## src/rtl/mem_arb_pkg.sv

```systemverilog
// Shared encodings and request payload for the fetch/data memory arbiter.
package mem_arb_pkg;

    localparam int unsigned ADDR_W = 32;
    localparam int unsigned DATA_W = 32;

    localparam logic [1:0] SZ_BYTE = 2'b00;
    localparam logic [1:0] SZ_HALF = 2'b01;
    localparam logic [1:0] SZ_WORD = 2'b10;
    localparam logic [1:0] SZ_ILL  = 2'b11;

    localparam logic REQ_IF = 1'b0;
    localparam logic REQ_D  = 1'b1;

    typedef enum logic {
        IDLE = 1'b0,
        BUSY = 1'b1
    } arb_state_e;

    typedef struct packed {
        logic              req_id;
        logic              we;
        logic [1:0]        size;
        logic [ADDR_W-1:0] addr;
        logic [DATA_W-1:0] wdata;
    } arb_req_t;

    // Number of bytes touched by an access of the given size (illegal treated as word).
    function automatic logic [2:0] size_bytes(input logic [1:0] size);
        case (size)
            SZ_BYTE: size_bytes = 3'd1;
            SZ_HALF: size_bytes = 3'd2;
            default: size_bytes = 3'd4;
        endcase
    endfunction

endpackage

```

## src/rtl/mem_arbiter_if.sv

```systemverilog
// Fetch, data and memory-side signals of the arbiter; slave is the arbiter view.
interface mem_arbiter_if;
    import mem_arb_pkg::*;

    logic              if_req;
    logic [ADDR_W-1:0] if_addr;
    logic              if_gnt;
    logic              if_rvalid;
    logic [DATA_W-1:0] if_rdata;
    logic              if_err;

    logic              d_req;
    logic              d_we;
    logic [1:0]        d_size;
    logic [ADDR_W-1:0] d_addr;
    logic [DATA_W-1:0] d_wdata;
    logic              d_gnt;
    logic              d_rvalid;
    logic [DATA_W-1:0] d_rdata;
    logic              d_err;

    logic [ADDR_W-1:0] mem_address;
    logic [DATA_W-1:0] mem_write_data;
    logic              mem_write;
    logic              mem_read;
    logic [1:0]        mem_size;
    logic [DATA_W-1:0] mem_read_data;

    modport slave (
        input  if_req, if_addr,
        output if_gnt, if_rvalid, if_rdata, if_err,
        input  d_req, d_we, d_size, d_addr, d_wdata,
        output d_gnt, d_rvalid, d_rdata, d_err,
        output mem_address, mem_write_data, mem_write, mem_read, mem_size,
        input  mem_read_data
    );

    modport master (
        output if_req, if_addr,
        input  if_gnt, if_rvalid, if_rdata, if_err,
        output d_req, d_we, d_size, d_addr, d_wdata,
        input  d_gnt, d_rvalid, d_rdata, d_err,
        input  mem_address, mem_write_data, mem_write, mem_read, mem_size,
        output mem_read_data
    );

endinterface

```

## src/rtl/mem_arb_chk.sv

```systemverilog
// Combinational alignment and range check for a single memory access.
module mem_arb_chk
    import mem_arb_pkg::*;
#(
    parameter int unsigned MEM_BYTES = 8192
) (
    input  logic [ADDR_W-1:0] addr,
    input  logic [1:0]        size,
    output logic              err
);

    logic [ADDR_W:0] last_byte;

    // Flag illegal size, misalignment, or any touched byte past the end of memory.
    always_comb begin
        last_byte = {1'b0, addr} + (ADDR_W + 1)'(size_bytes(size)) - (ADDR_W + 1)'(1);
        err       = 1'b0;
        case (size)
            SZ_HALF: err = addr[0];
            SZ_WORD: err = |addr[1:0];
            SZ_ILL:  err = 1'b1;
            default: err = 1'b0;
        endcase
        if (last_byte >= (ADDR_W + 1)'(MEM_BYTES)) begin
            err = 1'b1;
        end
    end

endmodule

```

## src/rtl/mem_arbiter.sv

```systemverilog
// Two-requester arbiter/sequencer sharing one memory port between fetch and load/store.
module mem_arbiter
    import mem_arb_pkg::*;
#(
    parameter int unsigned MEM_BYTES   = 8192,
    parameter int unsigned MAX_D_BURST = 4
) (
    input  logic         clk,
    input  logic         rst,
    mem_arbiter_if.slave bus
);

    localparam int unsigned CNT_W = $clog2(MAX_D_BURST + 1);

    arb_state_e        state_q, state_d;
    logic [CNT_W-1:0]  burst_cnt_q, burst_cnt_d;
    arb_req_t          req_q, req_d;
    logic              if_rvalid_q, if_rvalid_d;
    logic              if_err_q, if_err_d;
    logic [DATA_W-1:0] if_rdata_q, if_rdata_d;
    logic              d_rvalid_q, d_rvalid_d;
    logic              d_err_q, d_err_d;
    logic [DATA_W-1:0] d_rdata_q, d_rdata_d;

    logic              if_gnt_c;
    logic              d_gnt_c;
    logic              fetch_turn_c;
    logic              req_err_c;
    logic [ADDR_W-1:0] mem_address_c;
    logic [DATA_W-1:0] mem_write_data_c;
    logic              mem_write_c;
    logic              mem_read_c;
    logic [1:0]        mem_size_c;

    mem_arb_chk #(
        .MEM_BYTES (MEM_BYTES)
    ) u_chk (
        .addr (req_q.addr),
        .size (req_q.size),
        .err  (req_err_c)
    );

    // Arbitration in IDLE, memory drive and response capture in BUSY, burst counting.
    always_comb begin
        state_d          = state_q;
        burst_cnt_d      = burst_cnt_q;
        req_d            = req_q;
        if_rvalid_d      = 1'b0;
        if_err_d         = 1'b0;
        if_rdata_d       = if_rdata_q;
        d_rvalid_d       = 1'b0;
        d_err_d          = 1'b0;
        d_rdata_d        = d_rdata_q;
        if_gnt_c         = 1'b0;
        d_gnt_c          = 1'b0;
        mem_address_c    = '0;
        mem_write_data_c = '0;
        mem_write_c      = 1'b0;
        mem_read_c       = 1'b0;
        mem_size_c       = SZ_WORD;
        fetch_turn_c     = (burst_cnt_q == CNT_W'(MAX_D_BURST));

        case (state_q)
            IDLE: begin
                if (bus.if_req && (!bus.d_req || fetch_turn_c)) begin
                    if_gnt_c = 1'b1;
                    req_d    = '{req_id: REQ_IF, we: 1'b0, size: SZ_WORD,
                                 addr: bus.if_addr, wdata: '0};
                    state_d  = BUSY;
                end else if (bus.d_req) begin
                    d_gnt_c  = 1'b1;
                    req_d    = '{req_id: REQ_D, we: bus.d_we, size: bus.d_size,
                                 addr: bus.d_addr, wdata: bus.d_wdata};
                    state_d  = BUSY;
                end
            end
            BUSY: begin
                mem_address_c    = req_q.addr;
                mem_size_c       = req_q.size;
                mem_write_data_c = req_q.wdata;
                mem_read_c       = !req_q.we && !req_err_c;
                mem_write_c      = req_q.we && !req_err_c && !rst;
                if (req_q.req_id == REQ_IF) begin
                    if_rvalid_d = 1'b1;
                    if_err_d    = req_err_c;
                    if_rdata_d  = mem_read_c ? bus.mem_read_data : '0;
                end else begin
                    d_rvalid_d  = 1'b1;
                    d_err_d     = req_err_c;
                    d_rdata_d   = mem_read_c ? bus.mem_read_data : '0;
                end
                state_d = IDLE;
            end
            default: state_d = IDLE;
        endcase

        // Counts data grants made while a fetch is waiting.
        if (!bus.if_req || if_gnt_c) begin
            burst_cnt_d = '0;
        end else if (d_gnt_c) begin
            burst_cnt_d = burst_cnt_q + CNT_W'(1);
        end
    end

    // State, request and response registers with synchronous reset.
    always_ff @(posedge clk) begin
        if (rst) begin
            state_q     <= IDLE;
            burst_cnt_q <= '0;
            req_q       <= '0;
            if_rvalid_q <= 1'b0;
            if_err_q    <= 1'b0;
            if_rdata_q  <= '0;
            d_rvalid_q  <= 1'b0;
            d_err_q     <= 1'b0;
            d_rdata_q   <= '0;
        end else begin
            state_q     <= state_d;
            burst_cnt_q <= burst_cnt_d;
            req_q       <= req_d;
            if_rvalid_q <= if_rvalid_d;
            if_err_q    <= if_err_d;
            if_rdata_q  <= if_rdata_d;
            d_rvalid_q  <= d_rvalid_d;
            d_err_q     <= d_err_d;
            d_rdata_q   <= d_rdata_d;
        end
    end

    assign bus.if_gnt         = if_gnt_c;
    assign bus.d_gnt          = d_gnt_c;
    assign bus.if_rvalid      = if_rvalid_q;
    assign bus.if_err         = if_err_q;
    assign bus.if_rdata       = if_rdata_q;
    assign bus.d_rvalid       = d_rvalid_q;
    assign bus.d_err          = d_err_q;
    assign bus.d_rdata        = d_rdata_q;
    assign bus.mem_address    = mem_address_c;
    assign bus.mem_write_data = mem_write_data_c;
    assign bus.mem_write      = mem_write_c;
    assign bus.mem_read       = mem_read_c;
    assign bus.mem_size       = mem_size_c;

endmodule

```

## src/flat_wrapper.sv

```systemverilog
// flat-port wrapper written by rule: the top's interface ports become plain ports
module mem_arbiter_flat import mem_arb_pkg::*;
#(
    parameter int unsigned MEM_BYTES   = 8192,
    parameter int unsigned MAX_D_BURST = 4
)
  (clk, rst, bus_if_req, bus_if_addr, bus_if_gnt, bus_if_rvalid, bus_if_rdata, bus_if_err, bus_d_req, bus_d_we, bus_d_size, bus_d_addr, bus_d_wdata, bus_d_gnt, bus_d_rvalid, bus_d_rdata, bus_d_err, bus_mem_address, bus_mem_write_data, bus_mem_write, bus_mem_read, bus_mem_size, bus_mem_read_data);
  mem_arbiter_if bus_i ();
  input  logic clk;
  input  logic rst;
  input wire logic [$bits(bus_i.if_req)-1:0] bus_if_req;
  input wire logic [$bits(bus_i.if_addr)-1:0] bus_if_addr;
  output wire logic [$bits(bus_i.if_gnt)-1:0] bus_if_gnt;
  output wire logic [$bits(bus_i.if_rvalid)-1:0] bus_if_rvalid;
  output wire logic [$bits(bus_i.if_rdata)-1:0] bus_if_rdata;
  output wire logic [$bits(bus_i.if_err)-1:0] bus_if_err;
  input wire logic [$bits(bus_i.d_req)-1:0] bus_d_req;
  input wire logic [$bits(bus_i.d_we)-1:0] bus_d_we;
  input wire logic [$bits(bus_i.d_size)-1:0] bus_d_size;
  input wire logic [$bits(bus_i.d_addr)-1:0] bus_d_addr;
  input wire logic [$bits(bus_i.d_wdata)-1:0] bus_d_wdata;
  output wire logic [$bits(bus_i.d_gnt)-1:0] bus_d_gnt;
  output wire logic [$bits(bus_i.d_rvalid)-1:0] bus_d_rvalid;
  output wire logic [$bits(bus_i.d_rdata)-1:0] bus_d_rdata;
  output wire logic [$bits(bus_i.d_err)-1:0] bus_d_err;
  output wire logic [$bits(bus_i.mem_address)-1:0] bus_mem_address;
  output wire logic [$bits(bus_i.mem_write_data)-1:0] bus_mem_write_data;
  output wire logic [$bits(bus_i.mem_write)-1:0] bus_mem_write;
  output wire logic [$bits(bus_i.mem_read)-1:0] bus_mem_read;
  output wire logic [$bits(bus_i.mem_size)-1:0] bus_mem_size;
  input wire logic [$bits(bus_i.mem_read_data)-1:0] bus_mem_read_data;
  assign bus_i.if_req = bus_if_req;
  assign bus_i.if_addr = bus_if_addr;
  assign bus_if_gnt = bus_i.if_gnt;
  assign bus_if_rvalid = bus_i.if_rvalid;
  assign bus_if_rdata = bus_i.if_rdata;
  assign bus_if_err = bus_i.if_err;
  assign bus_i.d_req = bus_d_req;
  assign bus_i.d_we = bus_d_we;
  assign bus_i.d_size = bus_d_size;
  assign bus_i.d_addr = bus_d_addr;
  assign bus_i.d_wdata = bus_d_wdata;
  assign bus_d_gnt = bus_i.d_gnt;
  assign bus_d_rvalid = bus_i.d_rvalid;
  assign bus_d_rdata = bus_i.d_rdata;
  assign bus_d_err = bus_i.d_err;
  assign bus_mem_address = bus_i.mem_address;
  assign bus_mem_write_data = bus_i.mem_write_data;
  assign bus_mem_write = bus_i.mem_write;
  assign bus_mem_read = bus_i.mem_read;
  assign bus_mem_size = bus_i.mem_size;
  assign bus_i.mem_read_data = bus_mem_read_data;
  mem_arbiter #(.MEM_BYTES(MEM_BYTES), .MAX_D_BURST(MAX_D_BURST)) u_core (.clk(clk), .rst(rst), .bus(bus_i));
endmodule
```

## config.mk

```make
export PLATFORM = ihp-sg13g2
export DESIGN_NAME = mem_arbiter_flat
export DESIGN_NICKNAME = d
export VERILOG_FILES = /design/src/rtl/mem_arb_pkg.sv /design/src/rtl/mem_arbiter_if.sv /design/src/rtl/mem_arb_chk.sv /design/src/rtl/mem_arbiter.sv /design/src/flat_wrapper.sv
export SDC_FILE = /design/constraint.sdc
export NUM_CORES = 1
export LEC_CHECK = 0
export BUFFER_PORTS_ARGS = -buffer_cell sg13g2_buf_4
export CORE_MARGIN = 22
export CORE_UTILIZATION = 49
export CTS_BUF_LIST = sg13g2_buf_8
export CTS_CLUSTER_SIZE = 4
export DETAILED_ROUTE_END_ITERATION = 6
export GPL_ROUTABILITY_DRIVEN = 0
export PLACE_DENSITY = 0.79
export SLEW_MARGIN = 20
export SYNTH_ARGS = -nofsm -noshare
export SYNTH_HDL_FRONTEND = slang
export SYNTH_SLANG_ARGS = --single-unit
```

## constraint.sdc

```tcl
create_clock -name clk -period 2 [get_ports clk]
set_input_delay 0.4 -clock clk [delete_from_list [all_inputs] [get_ports clk]]
set_output_delay 0.4 -clock clk [all_outputs]
set_load 0.005 [all_outputs]
```

## ihp-sg13g2_excerpts/config.mk

```make
# Excerpt of ihp-sg13g2/config.mk
# A value set with ?= is a default, which the design's own settings replace.
export DONT_USE_CELLS += \
sg13g2_lgcp_1 \
sg13g2_sighold \
sg13g2_slgcp_1 \
sg13g2_dfrbp_2
export IO_PLACER_V ?= Metal2
export IO_PLACER_H ?= Metal3
export CORE_MARGIN ?= 17.5
export PLACE_DENSITY ?= 0.65
export MIN_ROUTING_LAYER    ?= Metal2
export MAX_ROUTING_LAYER    ?= Metal5
```

## ihp-sg13g2_excerpts/tech.lef

```lef
# Excerpt of ihp-sg13g2/lef/sg13g2_tech.lef
LAYER Metal2
  TYPE ROUTING ;
  DIRECTION VERTICAL ;
  PITCH 0.48 ;
  WIDTH 0.20 ;
END Metal2
LAYER Metal3
  TYPE ROUTING ;
  DIRECTION HORIZONTAL ;
  PITCH 0.42 ;
  WIDTH 0.20 ;
END Metal3
LAYER Metal4
  TYPE ROUTING ;
  DIRECTION VERTICAL ;
  PITCH 0.48 ;
  WIDTH 0.20 ;
END Metal4
LAYER Metal5
  TYPE ROUTING ;
  DIRECTION HORIZONTAL ;
  PITCH 0.42 ;
  WIDTH 0.20 ;
END Metal5
# Excerpt of ihp-sg13g2/lef/sg13g2_stdcell.lef
SITE CoreSite
  CLASS CORE ;
  SIZE 0.48 BY 3.78 ;
END CoreSite
```

## ihp-sg13g2_excerpts/setRC.tcl

```tcl
# Excerpt of ihp-sg13g2/setRC.tcl
# kohm/um and pF/um, for estimates until the routed wires are extracted.
set_layer_rc -layer Metal2 -resistance 2.53519E-03 -capacitance 1.69121E-04
set_layer_rc -layer Metal3 -resistance 1.54329E-03 -capacitance 1.82832E-04
set_layer_rc -layer Metal4 -resistance 6.31424E-04 -capacitance 1.66454E-04
set_layer_rc -layer Metal5 -resistance 6.84051E-04 -capacitance 8.57431E-05
set_wire_rc -signal -resistance 2.07259E-03 -capacitance 1.73072E-04
set_wire_rc -clock -resistance 2.48603E-03 -capacitance 1.44812E-04
```

## ihp-sg13g2_excerpts/cells.lib

```liberty
/* Excerpt of the cell library that the flow read, with its values unchanged. It holds, for a
   selection of cell families, the type with the most total area after synthesis of the first run.
   Some cells of the worst setup path after layout of the first run are included. Delay tables are
   given for some arcs of that path, cut to the rows and columns near its slews and loads. Of an
   arc's conditions, only those that set its delay on the path are kept. Everything else is left
   out. */
/* ihp-sg13g2/lib/sg13g2_stdcell_typ_1p20V_25C.lib */
library (sg13g2_stdcell_typ_1p20V_25C) {
  delay_model : table_lookup;
  capacitive_load_unit (1,pf);
  leakage_power_unit : "1pW";
  time_unit : "1ns";
  voltage_unit : "1V";
  input_threshold_pct_fall : 50;
  input_threshold_pct_rise : 50;
  nom_temperature : 25;
  nom_voltage : 1.2;
  output_threshold_pct_fall : 50;
  output_threshold_pct_rise : 50;
  slew_lower_threshold_pct_fall : 20;
  slew_lower_threshold_pct_rise : 20;
  slew_upper_threshold_pct_fall : 80;
  slew_upper_threshold_pct_rise : 80;
  operating_conditions (sg13g2_stdcell_typ_1p20V_25C) {
    process : 1;
    temperature : 25;
    voltage : 1.2;
  }
  lu_table_template (TIMING_DELAY_7x7ds1) {
    variable_1 : input_net_transition;
    variable_2 : total_output_net_capacitance;
  }
  cell (sg13g2_a22oi_1) {
    area : 10.8486;
    pin (Y) {
      direction : "output";
      function : "!((A1*A2)+(B1*B2))";
      timing () {
        related_pin : "B2";
        timing_sense : negative_unate;
        timing_type : combinational;
        when : "(A1 * !A2)";
        cell_rise (TIMING_DELAY_7x7ds1) {
          index_1 ("0.0186, 0.0966, 0.174");
          index_2 ("0.001, 0.0234, 0.039");
          values ( \
            "0.0488768, 0.181292, 0.271338", \
            "0.0767183, 0.216653, 0.307048", \
            "0.0944001, 0.250369, 0.341671" \
          );
        }
      }
    }
    pin (A1) {
      direction : "input";
      capacitance : 0.00310361;
      rise_capacitance : 0.00308057;
      fall_capacitance : 0.00312665;
    }
    pin (A2) {
      direction : "input";
      capacitance : 0.00309569;
      rise_capacitance : 0.00314706;
      fall_capacitance : 0.00304433;
    }
    pin (B1) {
      direction : "input";
      capacitance : 0.00303787;
      rise_capacitance : 0.00317505;
      fall_capacitance : 0.0029007;
    }
    pin (B2) {
      direction : "input";
      capacitance : 0.00301539;
      rise_capacitance : 0.00307879;
      fall_capacitance : 0.002952;
    }
  }
  cell (sg13g2_buf_1) {
    area : 7.2576;
    pin (X) {
      direction : "output";
      function : "A";
      timing () {
        related_pin : "A";
        timing_sense : positive_unate;
        timing_type : combinational;
        cell_rise (TIMING_DELAY_7x7ds1) {
          index_1 ("0.174, 0.3294");
          index_2 ("0.001, 0.0234");
          values ( \
            "0.103788, 0.170779", \
            "0.132908, 0.202704" \
          );
        }
      }
    }
    pin (A) {
      direction : "input";
      capacitance : 0.00226339;
      rise_capacitance : 0.00229273;
      fall_capacitance : 0.00223405;
    }
  }
  cell (sg13g2_dfrbpq_1) {
    area : 48.9888;
    cell_leakage_power : 510.516;
    pin (Q) {
      direction : "output";
      function : "IQ";
    }
    pin (CLK) {
      direction : "input";
      capacitance : 0.00276968;
      rise_capacitance : 0.00296935;
      fall_capacitance : 0.00253673;
    }
    pin (D) {
      direction : "input";
      capacitance : 0.00141962;
      rise_capacitance : 0.00140953;
      fall_capacitance : 0.00142972;
    }
    pin (RESET_B) {
      direction : "input";
      capacitance : 0.00508666;
      rise_capacitance : 0.00509659;
      fall_capacitance : 0.00507838;
    }
    ff (IQ,IQN) {
      clear : "RESET_B'";
      clocked_on : "CLK";
      next_state : "D";
    }
  }
  cell (sg13g2_dfrbpq_2) {
    area : 50.8032;
    pin (Q) {
      direction : "output";
      function : "IQ";
      timing () {
        related_pin : "CLK";
        timing_sense : non_unate;
        timing_type : rising_edge;
        cell_fall (TIMING_DELAY_7x7ds1) {
          index_1 ("0.0186, 0.0966");
          index_2 ("0.001, 0.0468, 0.078");
          values ( \
            "0.166796, 0.229169, 0.264228", \
            "0.204373, 0.266674, 0.301771" \
          );
        }
      }
    }
    pin (CLK) {
      direction : "input";
      capacitance : 0.00277906;
      rise_capacitance : 0.00297907;
      fall_capacitance : 0.00254571;
    }
    pin (D) {
      direction : "input";
      capacitance : 0.00142328;
      rise_capacitance : 0.00141333;
      fall_capacitance : 0.00143324;
    }
    pin (RESET_B) {
      direction : "input";
      capacitance : 0.00513072;
      rise_capacitance : 0.00514108;
      fall_capacitance : 0.00512209;
    }
    ff (IQ,IQN) {
      clear : "RESET_B'";
      clocked_on : "CLK";
      next_state : "D";
    }
  }
  cell (sg13g2_nand4_1) {
    area : 10.8864;
    cell_leakage_power : 91.5718;
    pin (Y) {
      direction : "output";
      function : "!(A*B*C*D)";
    }
    pin (A) {
      direction : "input";
      capacitance : 0.00287103;
      rise_capacitance : 0.00290247;
      fall_capacitance : 0.00283958;
    }
    pin (B) {
      direction : "input";
      capacitance : 0.00301034;
      rise_capacitance : 0.00310698;
      fall_capacitance : 0.00291369;
    }
    pin (C) {
      direction : "input";
      capacitance : 0.00302907;
      rise_capacitance : 0.00313842;
      fall_capacitance : 0.00291972;
    }
    pin (D) {
      direction : "input";
      capacitance : 0.00299934;
      rise_capacitance : 0.00312127;
      fall_capacitance : 0.00287742;
    }
  }
  cell (sg13g2_nor2_1) {
    area : 7.2576;
    cell_leakage_power : 82.9235;
    pin (Y) {
      direction : "output";
      function : "!(A+B)";
    }
    pin (A) {
      direction : "input";
      capacitance : 0.00304068;
      rise_capacitance : 0.00301218;
      fall_capacitance : 0.00306918;
    }
    pin (B) {
      direction : "input";
      capacitance : 0.00291906;
      rise_capacitance : 0.00299277;
      fall_capacitance : 0.00284534;
    }
  }
  cell (sg13g2_o21ai_1) {
    area : 9.072;
    cell_leakage_power : 126.64;
    pin (Y) {
      direction : "output";
      function : "!((A1+A2)*B1)";
    }
    pin (A1) {
      direction : "input";
      capacitance : 0.00337155;
      rise_capacitance : 0.00346418;
      fall_capacitance : 0.00327892;
    }
    pin (A2) {
      direction : "input";
      capacitance : 0.0033406;
      rise_capacitance : 0.00352754;
      fall_capacitance : 0.00315366;
    }
    pin (B1) {
      direction : "input";
      capacitance : 0.00320963;
      rise_capacitance : 0.00329962;
      fall_capacitance : 0.00311964;
    }
  }
  cell (sg13g2_or4_1) {
    area : 14.5152;
    pin (X) {
      direction : "output";
      function : "(A+B+C+D)";
      timing () {
        related_pin : "A";
        timing_sense : positive_unate;
        timing_type : combinational;
        cell_fall (TIMING_DELAY_7x7ds1) {
          index_1 ("0.0186, 0.0966");
          index_2 ("0.001, 0.0234, 0.039");
          values ( \
            "0.186325, 0.273292, 0.314355", \
            "0.21251, 0.299456, 0.341238" \
          );
        }
      }
    }
    pin (A) {
      direction : "input";
      capacitance : 0.00258785;
      rise_capacitance : 0.00260102;
      fall_capacitance : 0.00257468;
    }
    pin (B) {
      direction : "input";
      capacitance : 0.00249715;
      rise_capacitance : 0.00253225;
      fall_capacitance : 0.00246206;
    }
    pin (C) {
      direction : "input";
      capacitance : 0.00246439;
      rise_capacitance : 0.00251537;
      fall_capacitance : 0.00241342;
    }
    pin (D) {
      direction : "input";
      capacitance : 0.00238229;
      rise_capacitance : 0.00248657;
      fall_capacitance : 0.00227801;
    }
  }
}
```

# The excerpt's cells in the synthesized netlist of the first run
[synth_cell_usage]
columns = ["cell_type", "count", "total_area_um2"]
rows = [
  ["dfrbpq_1", 140, 6858.4],
  ["nor2_1", 198, 1437.0],
  ["nand4_1", 75, 816.5],
  ["o21ai_1", 83, 753.0],
  ["buf_1", 66, 479.0],
  ["a22oi_1", 42, 455.6],
  ["or4_1", 4, 58.1],
  ["other types (27)", 435, 4641.2],
  ["total", 1043, 15498.8],
]

# Slew, load and delay along the final worst setup path of the first run
# Extracted parasitics: loads include the wires, and delays are computed at the effective capacitance, not at the whole load.
[layout_path_start]
kind = "reg2out"
launch_clk_at_ns = 0.3029
[layout_path_arcs]
columns = ["cell_type", "arc", "edge_in_out", "input_wire_delay_ns", "input_transition_ns", "load_cap_pF", "cell_delay_ns"]
rows = [
  ["dfrbpq_2", "CLK to Q", "rise to fall", 0.0000, 0.0260, 0.0189, 0.1947],
  ["buf_8", "A to X", "fall to fall", 0.0001, 0.0416, 0.0175, 0.0798],
  ["or4_1", "A to X", "fall to fall", 0.0000, 0.0227, 0.0075, 0.2129],
  ["buf_2", "A to X", "fall to fall", 0.0001, 0.0545, 0.0075, 0.0866],
  ["a22oi_1", "B2 to Y", "fall to rise", 0.0001, 0.0257, 0.0102, 0.1059],
  ["nor2b_1", "B_N to Y", "rise to rise", 0.0001, 0.1248, 0.0040, 0.1312],
  ["o21ai_1", "B1 to Y", "rise to fall", 0.0000, 0.0524, 0.0236, 0.1428],
  ["and4_1", "A to X", "fall to fall", 0.0006, 0.1508, 0.0069, 0.1309],
  ["nor4_2", "B to Y", "fall to rise", 0.0001, 0.0359, 0.0180, 0.2144],
  ["buf_1", "A to X", "rise to rise", 0.0001, 0.2048, 0.0127, 0.1448],
  ["nand3_1", "C to Y", "rise to fall", 0.0004, 0.0640, 0.0099, 0.1270],
  ["nor4_2", "D to Y", "fall to rise", 0.0001, 0.1037, 0.0056, 0.1160],
  ["buf_4", "A to X", "rise to rise", 0.0000, 0.1153, 0.0148, 0.1311],
]
[layout_capture]
t_arrival_ns = 2.1233
required_ns = 1.6000
path_slack_ns = -0.5233

==> results of run 1 <==
layout by cell type (no fill, tap or decap), types with 8 or more instances in the layout:
cell type | netlist | layout
nor2_1 | 198 | 197
nand2_1 | 87 | 86
a21oi_1 | 19 | 19
nor3_1 | 40 | 39
a22oi_1 | 42 | 42
and4_1 | 9 | 9
and2_1 | 67 | 67
inv_1 | 18 | 30
nand3_1 | 14 | 14
nand2b_1 | 39 | 39
dfrbpq_2 | 0 | 8
buf_16 | 0 | 15
mux2_1 | 37 | 37
tiehi | 1 | 140
o21ai_1 | 83 | 83
buf_4 | 15 | 276
buf_2 | 16 | 40
buf_8 | 15 | 81
buf_1 | 66 | 183
dfrbpq_1 | 140 | 132
nand4_1 | 75 | 75
how the worst max path moves through the flow:
| stage | cells past startpoint | endpoint |
|---|---|---|
| 6_report | 12 | bus_mem_read |
| 4_1_cts | 13 | bus_mem_write |
| 3_3_place_gp | 11 | bus_mem_write |
| 5_1_grt | 12 | bus_mem_read |
| 2_1_floorplan | 10 | bus_mem_read |
| 3_5_place_dp | 14 | u_core.bus.d_rdata[21] |
cell families after synthesis:
logic type / count (synthesis) / share of synthesized area
simple gates: 568 / 0.3202
compound gates: 156 / 0.09976
flops: 140 / 0.4425
buf+inv: 130 / 0.08347
mux: 37 / 0.04331
xor+xnor: 11 / 0.01030
other cells: 1 / 0.0004683
sequential cells by signal (all words and copies together), names as in the netlist:
name and count:
u_core.bus.if_rdata 32, u_core.bus.d_rdata 32, u_core.state_q 1, u_core.bus.if_rvalid 1, u_core.burst_cnt_q 3, u_core.req_q 68, u_core.bus.d_rvalid 1, u_core.bus.d_err 1
u_core.bus.if_err 1
power groups by stage:
| stage | clock network, µW | registers, µW | logic (µW) |
|---|---|---|---|
| 3_3_place_gp | 0 | 4000 | 1140 |
| 6_report | 2770 | 3980 | 1590 |
| 4_1_cts | 2770 | 3980 | 1310 |
| 5_1_grt | 2930 | 3990 | 1700 |
| 3_5_place_dp | 0 | 4000 | 1170 |
| 2_1_floorplan | 0 | 3970 | 743 |
critical path, cell delays in order, from the launching register on:
cell      delay (ns)
dfrbpq_2        0.19
buf_8           0.08
or4_1           0.21
buf_2           0.09
a22oi_1         0.11
nor2b_1         0.13
o21ai_1         0.14
and4_1          0.13
nor4_2          0.21
buf_1           0.14
nand3_1         0.13
nor4_2          0.12
buf_4           0.13
repair_timing:
action,CTS,global route
gates resized for setup,56,97
hold buffers,0,0
setup buffers,36,20
setup endpoints to repair,66,68
pin swaps,50,73
layer usage:
metal   vias to the layer above  global-route usage  wire length (µm)
Metal1                     4818                   -                 -
Metal2                     4337              0.2800             21990
Metal3                      475              0.1893             20620
Metal4                       15            0.006187              3221
Metal5                        -                   0                98
per-stage QoR:
stage          cells  total power [µW]  TNS (ns)  area, µm²  hold WS, ns
2_1_floorplan   1182              4711         0      16510       0.2701
3_3_place_gp    1579              5143    -1.786      21110       0.2749
3_5_place_dp    1581              5169    -5.976      21130       0.2796
4_1_cts         1663              8058    -8.245      22830       0.2502
5_1_grt         1677              8613    -11.95      23720       0.2388
6_report        1677              8341    -6.436      23720       0.2646
area by class of cell:
type / instances / area, µm² / share of cell area
Sequential cell: 140 / 6873 / 0.2898
Clock buffer: 49 / 1156 / 0.04873
Inverter: 18 / 97.98 / 0.004131
Tie cell: 140 / 1016 / 0.04284
Multi-Input combinational cell: 772 / 7377 / 0.3110
Timing Repair Buffer: 546 / 7132 / 0.3007
Clock inverter: 12 / 65.32 / 0.002754
==> metrics.txt, run 1 <==
crit end category output pin; Worst-Margin Slew 0.5870 ns; synth warn 1; combinational fraction of design power 0.191; Worst EP arrival 2.12 ns; deepest clock path buffer count 3; sw frac 0.2102; synth top area cells dfrbpq_1 44%, nor2_1 9.3%, nand4_1 5.3%; drt total wl 45930 µm; Total Die Area 0.04922 mm²; I/O Buffers 272; RSZ-0062 raised after global routing yes; Post-Syn Area 0.01550 mm²; outcome complete, but fails checks; largest net degree at the start of global routing 17; initial antenna violation count 0; Synth Instances 1043; hold path depth 2; post-DR wirelength/cell 27.39 µm; Critical Path RT 1.60 ns; HP Class in -> reg; diode count 0; Syn Area/Cell 14.86 µm²; fillers 1275; max-fanout violation count 1; Die X 221.9 µm; vias in the first global route 9402; Crit Path Class reg -> out; Via density 5.751; setup violators final 64; post-synth top area share 0.4425; die height 221.9 µm; register area share after synthesis 0.4425; I/O Pins 273; core area 0.03088 mm²; Reg2Reg Depth 15; Netlist cell types 34; 1st-pass router iterations 5; DRT iter0 DRCs 718; root buf cell buf_8; Slew Limit Fails 0; Fmax 0.3963 GHz; FF+latch count, synth 140; Final #Nets 1802; CTS sink count 140; Synth Flop Type dfrbpq_1; CTS buffer count 49; top cells by count, synth 198 x nor2_1, 140 x dfrbpq_1, 87 x nand2_1; Initial Utilization 0.5019; Clk Latency, worst-skew pair 0.31 ns; H-tree depth 5; CP startpoint u_core.req_q[38]; clock tree from TritonCTS built; fin crit share 1.262; Endpoint, Worst Hold u_core.req_q[67]; Worst VDD drop 5.478 mV; Fin. Hold Viols 0; GRT Overall Usage 0.1162; post-route ant nets 0; placement-stage worst setup slack -0.1852 ns; Worst Hold Launch rst; MaxCap Viol Count 0; global-route wire length before repair 65220 µm; Final WS setup -0.5233 ns; most frequent cell after synthesis nor2_1; sequential power share 0.477; Crit Path Max Fanout 5; Reg2Reg Capture Point u_core.bus.d_rdata[2]; P_int 6587 µW; PwrDens 351.7 mW/mm²; DRC 0; failing checks fanout limit, setup timing; std cell rows 46; Congestion Overflow GR 0; skew final 0.01081 ns; switching power of the nets 1753 µW; Max transition margin 0.7659; synth-to-layout area growth 53.01%; post-synthesis cell type with the largest combined area dfrbpq_1; Pleak 0.6711 µW; dpl hpwl 34980 µm; total number of vias 9645; share of layout cells above drive strength 1 0.2594; Worst Setup Start Kind flop; power share of the clock group 0.332; reg-to-reg slack, setup -0.17 ns; tap cells 0; clock slew at reported path FFs 0.03 ns; Finished Core Util 0.7680; Final min period 2.523 ns; Crit Reg-Reg Startpoint u_core.req_q[38]
(Power assumes the default switching activity.)
==> run 2: changes to the inputs <==
--- a/config.mk
+++ b/config.mk
@@ -6,6 +6,7 @@
 export NUM_CORES = 1
 export LEC_CHECK = 0
 export BUFFER_PORTS_ARGS = -buffer_cell sg13g2_buf_4
+export CORE_ASPECT_RATIO = 1.75
 export CORE_MARGIN = 22
 export CORE_UTILIZATION = 49
 export CTS_BUF_LIST = sg13g2_buf_8
==> metrics.txt, run 2 (same netlist as run 1, synthesis figures left out) <==
vias in the first global route 9408 (+0.064%); Worst EP arrival 2.13 ns (about the same); most frequent cells in the layout 279 x buf_4, 211 x buf_1, 196 x nor2_1, 140 x tiehi, 126 x dfrbpq_1; I/O Buffers 272 (unchanged); Crit Reg-Reg Startpoint u_core.req_q[50]; wire length on Metal2 24070 µm (+9.5%); Reg2Reg Capture Point u_core.bus.if_rdata[19]; diode count 0 (unchanged); Worst VDD drop 5.249 mV (-4.2%); initial antenna violation count 0 (unchanged); CTS sink count 140 (unchanged); DRC 0 (unchanged); reg-to-reg slack, setup -0.21 ns (-0.04 ns); Worst-Margin Slew 0.4933 ns (-0.09371 ns); Final #Nets 1825 (+1.3%); Initial Utilization 0.4939 (-0.008067); Pleak 0.6803 µW (+1.4%); fin crit share 1.265 (+0.003466); setup violators final 66 (+3.1%); CTS buffer count 49 (unchanged); dpl hpwl 34820 µm (-0.48%); Finished Core Util 0.7566 (-0.01142); Crit Path Class reg -> out; Fmax 0.3952 GHz (-0.27%); drt total wl 46280 µm (+0.77%); core area 0.03139 mm² (+1.6%); crit end category output pin; Worst Setup Start Kind flop; CP max stage delay 0.21 ns (about the same); Via density 5.773 (+0.38%); Crit-path slowest cell dfrbpq_2; Worst Hold Launch u_core.bus.if_rdata[4]; skew final 0.009666 ns (-0.001142 ns); H-tree depth 5 (unchanged); Final min period 2.530 ns (+0.006932 ns); crit-path cells buf_1, nand4_1, nand2_1, nand2_1, nand2b_1, mux2_1, nand4_1, buf_2, nor4_2, buf_2, and4_2, buf_8; Total Die Area 0.04984 mm² (+1.3%); post-route ant nets 0 (unchanged); outcome complete, but fails checks; failing checks fanout limit, setup timing; post-DR wirelength/cell 27.22 µm (-0.60%); die height 279.3 µm (+26%); Top reg by flops u_core.req_q; Congestion Overflow GR 0 (unchanged); Clk Latency, worst-skew pair 0.30 ns (about the same); commonest non-fill, non-tap cell in the layout buf_4; Critical Path RT 1.60 ns (about the same); Crit Path Max Fanout 7 (+2); Post-CTS Hold Buffers 0 (unchanged); I/O Pins 273 (unchanged); CP startpoint u_core.req_q[50]; global-route wire length before repair 65870 µm (+0.99%); HP Class reg -> reg; hold path depth 2 (unchanged); root buf cell buf_8; Die X 178.5 µm (-20%); total number of vias 9814 (+1.8%); routed length on Metal4 3397 µm (+5.5%); share of layout cells above drive strength 1 0.2641 (+0.004726); Fin. Hold Viols 0 (unchanged); clock tree from TritonCTS built; 1st-pass router iterations 4 (-1); fillers 1371 (+7.5%); PwrDens 346.0 mW/mm² (-1.6%); GRT Overall Usage 0.1177 (+0.001483); max FFs per register 68 (unchanged); clock slew at reported path FFs 0.03 ns (about the same); Endpoint, Worst Hold u_core.bus.if_rdata[4]; deepest clock path buffer count 3 (unchanged); routed wl Metal3 18760 µm (-9.0%); Final WS setup -0.5302 ns (-0.006932 ns); MaxCap Viol Count 0 (unchanged); tap cells 0 (unchanged); hold_ws 0.2857 ns (+0.02106 ns); std cell rows 62 (+35%); largest net degree at the start of global routing 17 (unchanged); Slew Limit Fails 0 (unchanged); synth-to-layout area growth 53.20%; Max transition margin 0.8033 (+0.03737); Reg2Reg Depth 14 (-1); DRT iter0 DRCs 660 (-8.1%); max-fanout violation count 1 (unchanged); RSZ-0062 raised after global routing yes
==> run 2: cell types whose count changed in the layout (fill, tap and decap cells not counted), moves of 2 or more <==
cell | before | now
nor4_2 | 7 | 9
nand2_2 | 1 | 3
buf_2 | 40 | 46
and4_2 | 0 | 2
buf_4 | 276 | 279
a21oi_2 | 0 | 3
dfrbpq_2 | 8 | 14
buf_1 | 183 | 211
a21oi_1 | 19 | 16
buf_8 | 81 | 68
nand2_1 | 86 | 84
and4_1 | 9 | 7
dfrbpq_1 | 132 | 126
nor4_1 | 4 | 2
==> run 2: through the flow <==
stage,power [µW],cell area [µm²],worst slack (ns),std cells,TNS [ns]
after floorplan,4711,16510,0.02180,1182,0
after global placement,5123,21150,-0.2981,1593,-10.19
after detailed placement,5149,21150,-0.3016,1593,-12.48
after CTS,7962,22620,-0.4787,1666,-7.425
after global routing,8487,23750,-0.6624,1700,-13.15
final,8215,23750,-0.5302,1700,-6.833
==> run 2: final cells by class <==
class	instances	area (µm²)	share of cell area
repair buffers	569	7082	0.2982
flip-flops and latches	140	6884	0.2899
tie cells	140	1016	0.04279
inverters	18	97.98	0.004126
multi-input cells	772	7446	0.3136
clock buffers	49	1156	0.04867
clock inverters	12	65.32	0.002751
==> run 2: critical path, delay by kind of cell (launching register included) <==
family | cells | cell delay [ns]
mux | 1 | 0.15
simple gates | 7 | 0.97
buf+inv | 4 | 0.49
flops | 1 | 0.21
==> run 2: worst max path at each step <==
stage,to,slack (ns),cells past startpoint
CTS,bus_mem_read,-0.48,12
global placement,bus_mem_read,-0.30,11
finish,bus_mem_write,-0.53,12
detailed placement,u_core.bus.if_rdata[5],-0.30,12
global route,bus_mem_read,-0.66,12
floorplan,bus_mem_read,0.02,10
==> run 2: per-layer routing <==
metal / part of all wire / GRT usage / up-vias
Metal1: - / - / 4860
Metal2: 0.52 / 0.3098 / 4479
Metal3: 0.41 / 0.1690 / 471
Metal4: 0.073 / 0.008566 / 4
Metal5: 0.00097 / 0 / -
==> run 2: power by group <==
group	internal [µW]	switching [µW]
logic	729	727
registers	3920	58.4
clock network	1810	970
total	6460	1760
==> run 2: timing repair <==
action,4_1_cts,5_1_grt
gates resized for setup,45,114
setup buffers,13,36
endpoints found under the setup margin,66,66
pin swaps,22,80
==> run 3: changes to the inputs <==
--- a/config.mk
+++ b/config.mk
@@ -6,6 +6,7 @@
 export NUM_CORES = 1
 export LEC_CHECK = 0
 export BUFFER_PORTS_ARGS = -buffer_cell sg13g2_buf_4
+export CAP_MARGIN = 20
 export CORE_ASPECT_RATIO = 1.75
 export CORE_MARGIN = 22
 export CORE_UTILIZATION = 49
@@ -14,6 +15,7 @@
 export DETAILED_ROUTE_END_ITERATION = 6
 export GPL_ROUTABILITY_DRIVEN = 0
 export PLACE_DENSITY = 0.79
+export SKIP_LAST_GASP = 1
 export SLEW_MARGIN = 20
 export SYNTH_ARGS = -nofsm -noshare
 export SYNTH_HDL_FRONTEND = slang
==> metrics.txt, run 3 (same netlist as run 1, synthesis figures left out) <==
most frequent cells in the layout 280 x buf_4, 207 x buf_1, 196 x nor2_1, 140 x tiehi, 127 x dfrbpq_1; Via density 5.699 (-1.3%); Crit-path slowest cell dfrbpq_2; synth-to-layout area growth 52.51%; CP startpoint u_core.req_q[50]; Clk Latency, worst-skew pair 0.31 ns (about the same); core area 0.03139 mm² (unchanged); I/O Pins 273 (unchanged); CP max stage delay 0.21 ns (about the same); routed wl Metal3 18690 µm (-0.40%); PwrDens 346.3 mW/mm² (about the same); 1st-pass router iterations 5 (+1); diode count 0 (unchanged); post-route ant nets 0 (unchanged); fin area 0.02364 mm² (-0.45%); Crit Path Class reg -> out; Setup TNS -6.274 ns (+0.5595 ns); DRT iter0 DRCs 601 (-8.9%); CTS buffer count 49 (unchanged); wire length on Metal2 23450 µm (-2.6%); max-fanout violation count 1 (unchanged); switching power of the nets 1745 µW (-0.57%); I/O Buffers 272 (unchanged); Final #Nets 1820 (-0.27%); Congestion Overflow GR 0 (unchanged); commonest non-fill, non-tap cell in the layout buf_4; crit-path cells buf_1, nand4_1, nand2_1, nand2_1, nand2b_1, mux2_1, nand4_1, buf_2, nor4_2, buf_2, and4_2, buf_8; clock tree from TritonCTS built; power share of the clock group 0.340 (+0.002); skew final 0.01154 ns (+0.001871 ns); failing checks fanout limit, setup timing; Worst EP arrival 2.13 ns (about the same); MaxCap Viol Count 0 (unchanged); post-DR wirelength/cell 26.75 µm (-1.7%); Worst VDD drop 5.512 mV (+5.0%); Fin. Hold Viols 0 (unchanged); Initial Utilization 0.4939 (unchanged); Crit Reg-Reg Startpoint u_core.req_q[50]; fin crit share 1.264 (about the same); routed length on Metal4 3197 µm (-5.9%); die height 279.3 µm (unchanged); total number of vias 9660 (-1.6%); dpl hpwl 34820 µm (unchanged); Post-CTS Hold Buffers 0 (unchanged); vias in the first global route 9406 (-0.021%); CTS sink count 140 (unchanged); std cell rows 62 (unchanged); Crit Path Max Fanout 7 (unchanged); outcome complete, but fails checks; sw frac 0.2132 (-0.0004698); Pleak 0.6867 µW (+0.95%); GRT Overall Usage 0.1176 (about the same); Worst Setup Start Kind flop; RSZ-0062 raised after global routing yes; largest net degree at the start of global routing 17 (unchanged); sequential power share 0.486 (+0.002); fillers 1377 (+0.44%); Total Die Area 0.04984 mm² (unchanged); setup violators final 66 (unchanged); DRC 0 (unchanged); Die X 178.5 µm (unchanged); Worst-Margin Slew 0.5098 ns (+0.01650 ns); H-tree depth 5 (unchanged); Final WS setup -0.5278 ns (+0.002410 ns); initial antenna violation count 0 (unchanged); Max transition margin 0.7967 (-0.006580); Worst Hold Launch u_core.bus.d_rdata[12]; Slew Limit Fails 0 (unchanged); drt total wl 45340 µm (-2.0%); global-route wire length before repair 65860 µm (about the same); deepest clock path buffer count 3 (unchanged); Top reg by flops u_core.req_q; Critical Path RT 1.60 ns (about the same); HP Class reg -> reg; Fmax 0.3956 GHz (about the same); max FFs per register 68 (unchanged); combinational fraction of design power 0.174 (-0.003); root buf cell buf_8; crit end category output pin; clock slew at reported path FFs 0.03 ns (about the same); tap cells 0 (unchanged); Final min period 2.528 ns (-0.002410 ns); placed instance area 0.02115 mm² (unchanged); P_int 6441 µW (-0.29%); share of layout cells above drive strength 1 0.2637 (-0.0004008)
-- run 3: cell types whose count changed in the layout (fill, tap and decap cells not counted), sizes merged --
cell	before	now
buf	618	613
-- run 3: power by group through the flow --
stage               clock (µW)  sequential (µW)  combinational [µW]
finish                    2780             3980                1420
global route              2940             3990                1530
CTS                       2790             3970                1200
detailed placement           0             4000                1150
global placement             0             3990                1130
floorplan                    0             3970                 743
-- run 3: per-stage QoR --
step	hold slack, ns	total power [µW]	setup WS, ns	instances	utilization
final	0.2809	8186	-0.5278	1695	0.7532
after global routing	0.2568	8457	-0.6625	1695	0.7532
after CTS	0.2607	7959	-0.4787	1666	0.7206
after detailed placement	0.2794	5149	-0.3016	1593	0.6738
after global placement	0.2749	5123	-0.2981	1593	0.6738
after floorplan	0.2701	4711	0.02180	1182	-
-- run 3: layout make-up --
class,count,area [µm²],share of cell area
Clock inverter,12,65.32,0.002763
Clock buffer,49,1156,0.04889
Multi-Input combinational cell,772,7446,0.3150
Sequential cell,140,6882,0.2911
Tie cell,140,1016,0.04298
Timing Repair Buffer,564,6976,0.2951
Inverter,18,97.98,0.004145
-- run 3: what timing repair did --
item / CTS / global route
setup buffers: 13 / 31
gates resized for setup: 43 / 108
pin swaps: 22 / 69
setup endpoints to repair: 66 / 66
-- run 3: worst paths after layout --
path / cells after the start / to / slack (ns)
setup / recovery: 12 / bus_mem_write / -0.53
hold / removal: 2 / u_core.bus.d_rdata[12] / 0.28
setup reg to reg: 14 / u_core.bus.if_rdata[28] / -0.16
hold reg to reg: 2 / u_core.bus.d_rdata[12] / 0.28
-- run 3: routing by layer --
| metal | part of all wire | track usage | vias up |
|---|---|---|---|
| Metal1 | - | - | 4853 |
| Metal2 | 0.52 | 0.3097 | 4364 |
| Metal3 | 0.41 | 0.1690 | 441 |
| Metal4 | 0.071 | 0.008566 | 2 |
| Metal5 | 0.000044 | 0 | - |
-- run 3: critical path, delay by kind of cell, from the launching register on --
family	cells	cell delay [ns]
buf+inv	4	0.49
flops	1	0.21
mux	1	0.15
simple gates	7	0.97
